## src/rtl/enc_dec_apb_master.sv

```systemverilog
// APB initiator for the enc_dec register file: takes one read/write command at a time
// and runs it through SETUP/ACCESS with wait-state support and a bounded-wait abort.
module enc_dec_apb_master #(
  parameter int AMBA_ADDR_WIDTH = 32,
  parameter int AMBA_WORD       = 32,
  parameter int TIMEOUT_CYCLES  = 16,
  parameter int RD_SAMPLE_SETUP = 1
) (
  input  logic                       clk,
  input  logic                       rstn,
  input  logic                       cmd_valid,
  output logic                       cmd_ready,
  input  logic                       cmd_write,
  input  logic [AMBA_ADDR_WIDTH-1:0] cmd_addr,
  input  logic [AMBA_WORD-1:0]       cmd_wdata,
  output logic                       rsp_valid,
  output logic [AMBA_WORD-1:0]       rsp_rdata,
  output logic                       rsp_err,
  output logic                       busy,
  output logic [AMBA_ADDR_WIDTH-1:0] paddr,
  output logic [AMBA_WORD-1:0]       pwdata,
  output logic                       pwrite,
  output logic                       psel,
  output logic                       penable,
  input  logic [AMBA_WORD-1:0]       prdata,
  input  logic                       pready
);

  // Handshake: a command transfers on a posedge where cmd_valid & cmd_ready; cmd_ready is high
  // only in IDLE, nothing is queued. rsp_valid is a one-cycle pulse with no backpressure.
  typedef enum logic [1:0] {IDLE, SETUP, ACCESS} state_t;

  localparam int CW = $clog2(TIMEOUT_CYCLES + 1);
  localparam logic [CW-1:0] WAIT_LIMIT = CW'(TIMEOUT_CYCLES - 1);

  state_t                     state_q, state_d;
  logic [CW-1:0]              wait_cnt_q, wait_cnt_d;
  logic [AMBA_ADDR_WIDTH-1:0] paddr_q, paddr_d;
  logic [AMBA_WORD-1:0]       pwdata_q, pwdata_d;
  logic                       pwrite_q, pwrite_d;
  logic                       psel_q, psel_d;
  logic                       penable_q, penable_d;
  logic [AMBA_WORD-1:0]       rd_cap_q, rd_cap_d;
  logic                       rsp_valid_q, rsp_valid_d;
  logic                       rsp_err_q, rsp_err_d;
  logic [AMBA_WORD-1:0]       rsp_rdata_q, rsp_rdata_d;

  always_ff @(posedge clk or negedge rstn) begin
    if (!rstn) begin
      state_q     <= IDLE;
      wait_cnt_q  <= '0;
      paddr_q     <= '0;
      pwdata_q    <= '0;
      pwrite_q    <= 1'b0;
      psel_q      <= 1'b0;
      penable_q   <= 1'b0;
      rd_cap_q    <= '0;
      rsp_valid_q <= 1'b0;
      rsp_err_q   <= 1'b0;
      rsp_rdata_q <= '0;
    end else begin
      state_q     <= state_d;
      wait_cnt_q  <= wait_cnt_d;
      paddr_q     <= paddr_d;
      pwdata_q    <= pwdata_d;
      pwrite_q    <= pwrite_d;
      psel_q      <= psel_d;
      penable_q   <= penable_d;
      rd_cap_q    <= rd_cap_d;
      rsp_valid_q <= rsp_valid_d;
      rsp_err_q   <= rsp_err_d;
      rsp_rdata_q <= rsp_rdata_d;
    end
  end

  always_comb begin
    state_d     = state_q;
    wait_cnt_d  = wait_cnt_q;
    paddr_d     = paddr_q;
    pwdata_d    = pwdata_q;
    pwrite_d    = pwrite_q;
    psel_d      = psel_q;
    penable_d   = penable_q;
    rd_cap_d    = rd_cap_q;
    rsp_valid_d = 1'b0;
    rsp_err_d   = 1'b0;
    rsp_rdata_d = rsp_rdata_q;
    case (state_q)
      IDLE: begin
        if (cmd_valid) begin
          state_d    = SETUP;
          wait_cnt_d = '0;
          paddr_d    = cmd_addr;
          pwdata_d   = cmd_wdata;
          pwrite_d   = cmd_write;
          psel_d     = 1'b1;
          penable_d  = 1'b0;
        end
      end
      SETUP: begin
        state_d   = ACCESS;
        penable_d = 1'b1;
        // The enc_dec register file presents read data already during SETUP.
        if ((RD_SAMPLE_SETUP != 0) && !pwrite_q) rd_cap_d = prdata;
      end
      ACCESS: begin
        if (pready) begin
          state_d     = IDLE;
          psel_d      = 1'b0;
          penable_d   = 1'b0;
          rsp_valid_d = 1'b1;
          if (pwrite_q)                  rsp_rdata_d = '0;
          else if (RD_SAMPLE_SETUP != 0) rsp_rdata_d = rd_cap_q;
          else                           rsp_rdata_d = prdata;
        end else if (wait_cnt_q == WAIT_LIMIT) begin
          state_d     = IDLE;
          psel_d      = 1'b0;
          penable_d   = 1'b0;
          rsp_valid_d = 1'b1;
          rsp_err_d   = 1'b1;
          rsp_rdata_d = '0;
        end else begin
          wait_cnt_d = wait_cnt_q + CW'(1);
        end
      end
      default: begin
        state_d   = IDLE;
        psel_d    = 1'b0;
        penable_d = 1'b0;
      end
    endcase
  end

  assign cmd_ready = (state_q == IDLE);
  assign busy      = (state_q != IDLE);
  assign paddr     = paddr_q;
  assign pwdata    = pwdata_q;
  assign pwrite    = pwrite_q;
  assign psel      = psel_q;
  assign penable   = penable_q;
  assign rsp_valid = rsp_valid_q;
  assign rsp_err   = rsp_err_q;
  assign rsp_rdata = rsp_rdata_q;

endmodule

```

## config.mk

```make
export PLATFORM = ihp-sg13g2
export DESIGN_NAME = enc_dec_apb_master
export DESIGN_NICKNAME = d
export VERILOG_FILES = /design/src/rtl/enc_dec_apb_master.sv
export SDC_FILE = /design/constraint.sdc
export NUM_CORES = 1
export LEC_CHECK = 0
export ABC_AREA = 1
export BUFFER_PORTS_ARGS = -buffer_cell sg13g2_buf_2
export CAP_MARGIN = 10
export CORE_UTILIZATION = 54
export CTS_CLUSTER_DIAMETER = 150
export CTS_CLUSTER_SIZE = 8
export DETAILED_ROUTE_END_ITERATION = 8
export GPL_TIMING_DRIVEN = 0
export PLACE_DENSITY_LB_ADDON = 0.15
export RECOVER_POWER = 25
export SETUP_SLACK_MARGIN = 0.15
export SLEW_MARGIN = 10
export SYNTH_ARGS = -nofsm -noshare
export SYNTH_HDL_FRONTEND = slang
export SYNTH_SLANG_ARGS = --single-unit
```

## constraint.sdc

```tcl
create_clock -name clk -period 2.7 [get_ports clk]
set_clock_uncertainty 0.15 [all_clocks]
set_input_delay 0.405 -clock clk [delete_from_list [all_inputs] [get_ports clk]]
set_output_delay 0.405 -clock clk [all_outputs]
set_load 0.02 [all_outputs]
```

# Word-level counts from Yosys, hierarchy flattened
# Cells that the tools add are included.
# W data, S select, Z words.
# op_classes
eq_ne	7
n_reduce_logical	10
bitwise	2
mux	22
addsub	1
# ops
op	count
$mux W32	3
$mux W5	3
$pmux W5 S2	1
$mux W1	9
$reduce_and A2 Y1	4
$mux W2	3
$ne A2 B2 Y1 const B	3
$pmux W1 S3	2
$pmux W2 S3	1
$reduce_bool A2 Y1	3
$add A5 B1 Y5 const B	1
$eq A5 B4 Y1 const B	1
$reduce_and A4 Y1	1
$ne A3 B3 Y1 const B	1
$reduce_and A3 Y1	1
$eq A2 B1 Y1 const B	1
$eq A2 B2 Y1 const B	1
$logic_not A2 Y1	1
$not A1 Y1	2
# word_totals
ff_bits	140
elab_cells	53

# Logic depth before layout (Yosys ltp)
# depth
word_depth	4
depth_mapped	8
ltp_nobuf	8

# Worst setup path after synthesis
# No wires, ideal clock.
# synth_path
path_type	register -> register
startpoint	register state_q[1]
endpoint	register paddr_q[30] (netlist: paddr[30])
path_stages_with_launch	7
t_arrival_ns	1.027
period_less_slack_ns	1.299
path_slack_ns	1.401
t_required_ns	2.428
path_cell_list	dfrbpq_1 > nor2_2 > inv_1 > nor2_2 > buf_4 > buf_8 > mux2_1
# synth_via
elab_chain_cells	2
# synth_rtl
element	line	source
start, declared	36	state_t state_q, state_d;
start signal, assigned	62	state_q <= state_d;
$logic_not A2 Y1	n/a	
named net cmd_ready	12	output logic cmd_ready,
$reduce_and A2 Y1 (no line)	n/a	
end signal, assigned	64	paddr_q <= paddr_d;
end, declared	38	logic [AMBA_ADDR_WIDTH-1:0] paddr_q, paddr_d;
# The timed path passes the listed nets, and every way through them passes these cells.
# A chain may end at the register's enable or synchronous reset.

# Worst setup path after layout
# layout_path
startpoint	register state_q[1]
endpoint	register pwdata_q[19] (netlist: pwdata[19])
# layout_via
elab_chain_cells	2
# layout_rtl
element	line	source
$logic_not A2 Y1	88	case (state_q)
$reduce_and A2 Y1 (no line)	n/a	
end signal, assigned	65	pwdata_q <= pwdata_d;
end, declared	39	logic [AMBA_WORD-1:0] pwdata_q, pwdata_d;
# No other way between the ends.

==> out/results.tsv <==
stage	metric	value	unit
run_status	status	finished, violations left	
run_status	failing checks	fanout limit	
cts	CTS clk-pin slew, worst paths	40	ps
floorplan	# IOs	204	
cts	CTS tree	built	
logic_synthesis	Distinct cells, synth	17	
grt	vias in the first global route	4466	
drt	drt first pass iters	4	
finish	post-route cell area	14070	um^2
drt	Post-route DRC	0	
drt	First DRT Iteration DRCs	172	
drt	Final ANT Viol Nets	0	
cts	CTS Buf Count	49	
critical_path	Crit path arrival time	1850	ps
logic_synthesis	Mapped Cells	406	
drt	wire length on Metal4	658	um
sta	fmax	589.0	MHz
cts	root buffer cell	buf_4	
critical_path	Worst setup SP type	register	
logic_synthesis	syn avg cell area	24.75	um^2
placement	Detailed Place HPWL	16560	um
placement	Port Buf Inserts	202	
floorplan	tap cells	0	
logic_synthesis	count leader, synth	dfrbpq_1	
critical_path	Worst setup EP type	register	
sta	Total Neg Setup Slack	0	ps
logic_synthesis	top cells by count, synth	139 x dfrbpq_1, 96 x mux2_1, 46 x inv_1	
floorplan	initial core utilization	0.5592	
sta	Slew Limit Fails	0	
cts	worst skew pair latency	420	ps
finish	fin util	0.7831	
floorplan	core area	17970	um^2
finish	diode count	0	
logic_synthesis	Yosys warnings	1	
cts	CTS sink count	139	
floorplan	die area	29380	um^2
sta	post-layout min period	1698	ps
cts	H-tree levels	5	
drt	WL Metal3	9966	um
logic_synthesis	predominant post-synthesis flop cell	dfrbpq_1	
logic_synthesis	Yosys reg bits	139	
grt	largest net degree at the start of global routing	17	
cts	setup bufs post-CTS	0	
cts	hold buffer count at CTS	1	
finish	Synth-to-Final Area Change	40.04	%
finish	fraction of layout cells with a size suffix above 1	0.3484	
sta	Final Hold Viols	0	
sta	actual slew at the worst max-slew pin	271.8	ps
sta	Setup Viol. Count Final	0	
logic_synthesis	synthesized area	10050	um^2
finish	Final #Nets	864	
logic_synthesis	Syn Nets	507	
sta	RSZ-0062 raised after global routing	false	
critical_path	Required @ worst endpoint	2860	ps
grt	first-pass GRT wire length	31410	um
min_path	HP Class	input pin to register	
logic_synthesis	register area share after synthesis	0.6776	
grt	GRT Total Usage	0.09699	
drt	routed length per instance	30.63	um
floorplan	die extent in y	171.4	um
cts	Resize count post-CTS	0	
power_and_ir_drop	P per Cell Area	594.2	nW/um^2
drt	Routed Metal2 length	13020	um
logic_synthesis	top area cells in the synthesized netlist	dfrbpq_1 68%, mux2_1 17%, nand4_1 3.5%	
critical_path	kind of critical path	register to register	
drt	vias after detailed routing	4375	
sta	worst rel slew slack	0.8916	
logic_synthesis	Synth area leader	dfrbpq_1	
floorplan	Die Width	171.4	um
run	Max Cap Viol	0	
logic_synthesis	top-area cell type share of the netlist area	0.6776	
floorplan	row cnt	35	
placement	area post-placement	12220	um^2
power_and_ir_drop	VDD IR-drop max	7.638	mV
sta	max-fanout violation count	1	
power_and_ir_drop	P_leak	375.6	nW
placement	RePlAce Congestion	0.6004	
drt	Via density	5.667	
grt	antenna violations before repair	0	
sta	ratio of final minimum period to clock period	0.6288	
cts	Max Root-Sink Buffers	3	
drt	Post-Route WL	23640	um
critical_path	crit path max fanout	8	
grt	total gr overflow	0	
==> final timing paths <==
check	end	startpoint	slack [ps]	depth (start not counted)
worst max-delay path	pwdata[19]	state_q[1]	1000	8
worst min-delay path	paddr[29]	cmd_addr[29]	20	2
worst max register to register	pwdata[19]	state_q[1]	1000	8
worst min register to register	wait_cnt_q[4]	wait_cnt_q[4]	130	2
max in group asynchronous	rsp_rdata[23]	rstn	1360	5
min in group asynchronous	pwdata[30]	rstn	220	2
==> flip-flops by register name, summed over array words and instances (netlist names) <==
name / count
paddr: 32
psel: 1
pwdata: 32
pwrite: 1
rd_cap_q: 32
rsp_err: 1
rsp_rdata: 32
rsp_valid: 1
state_q: 2
wait_cnt_q: 5
==> critical path: stages, from the launching register on <==
cell and delay (ps):
dfrbpq_1 220, nor2_2 90, inv_1 60, nor2_2 120
buf_4 150, buf_1 250, buf_8 150, buf_1 190
mux2_1 210
==> stage by stage <==
step                setup slack, ps  power [mW]  std cells  hold slack [ps]
floorplan                      1401       5.817        406            99.02
global placement              264.9       6.700        608            111.3
detailed placement            876.1       6.820        654            116.0
CTS                            1019       8.296        715            4.737
global route                  895.4       8.713        772           -11.35
finish                         1002       8.362        772            24.40
==> cell families after synthesis <==
family | synth area share
AOI/OAI and AO/OA | 0.03575
buffers and inverters | 0.05308
DFF | 0.6776
muxes | 0.1733
and+or+nand+nor | 0.06030
==> per-layer routing <==
metal | part of all wire | vias up | track usage
Metal5 | 0 | - | 0
Metal4 | 0.028 | 0 | 0.0004658
Metal3 | 0.42 | 89 | 0.1554
Metal2 | 0.55 | 2047 | 0.2408
Metal1 | - | 2239 | -
==> final cells by class <==
class | instances | area [um^2]
clock inverter | 11 | 59.88
multi-input combinational | 198 | 2703
timing repair buffer | 306 | 3112
buffer | 23 | 283.0
clock buffer | 49 | 856.4
sequential | 139 | 6809
inverter | 46 | 250.4
fill | 664 | 3897
==> layout by cell type, fill, tap and decap left out, types with 2 or more instances in the layout <==
cell type	count
o21ai_1	33
buf_2	207
nand2_2	2
mux2_1	96
nand4_1	32
a21oi_1	5
buf_4	34
buf_1	57
dlygate4sd3_1	58
nor2_1	5
buf_8	22
nand2_1	16
nor2_2	2
inv_1	57
nand3_1	5
dfrbpq_1	139
==> power by group <==
group	internal, mW	switching, mW
Sequential	4.14	0.343
Clock	0.891	0.591
Combinational	1.16	1.23
Power figures use the tool's default switching activity.
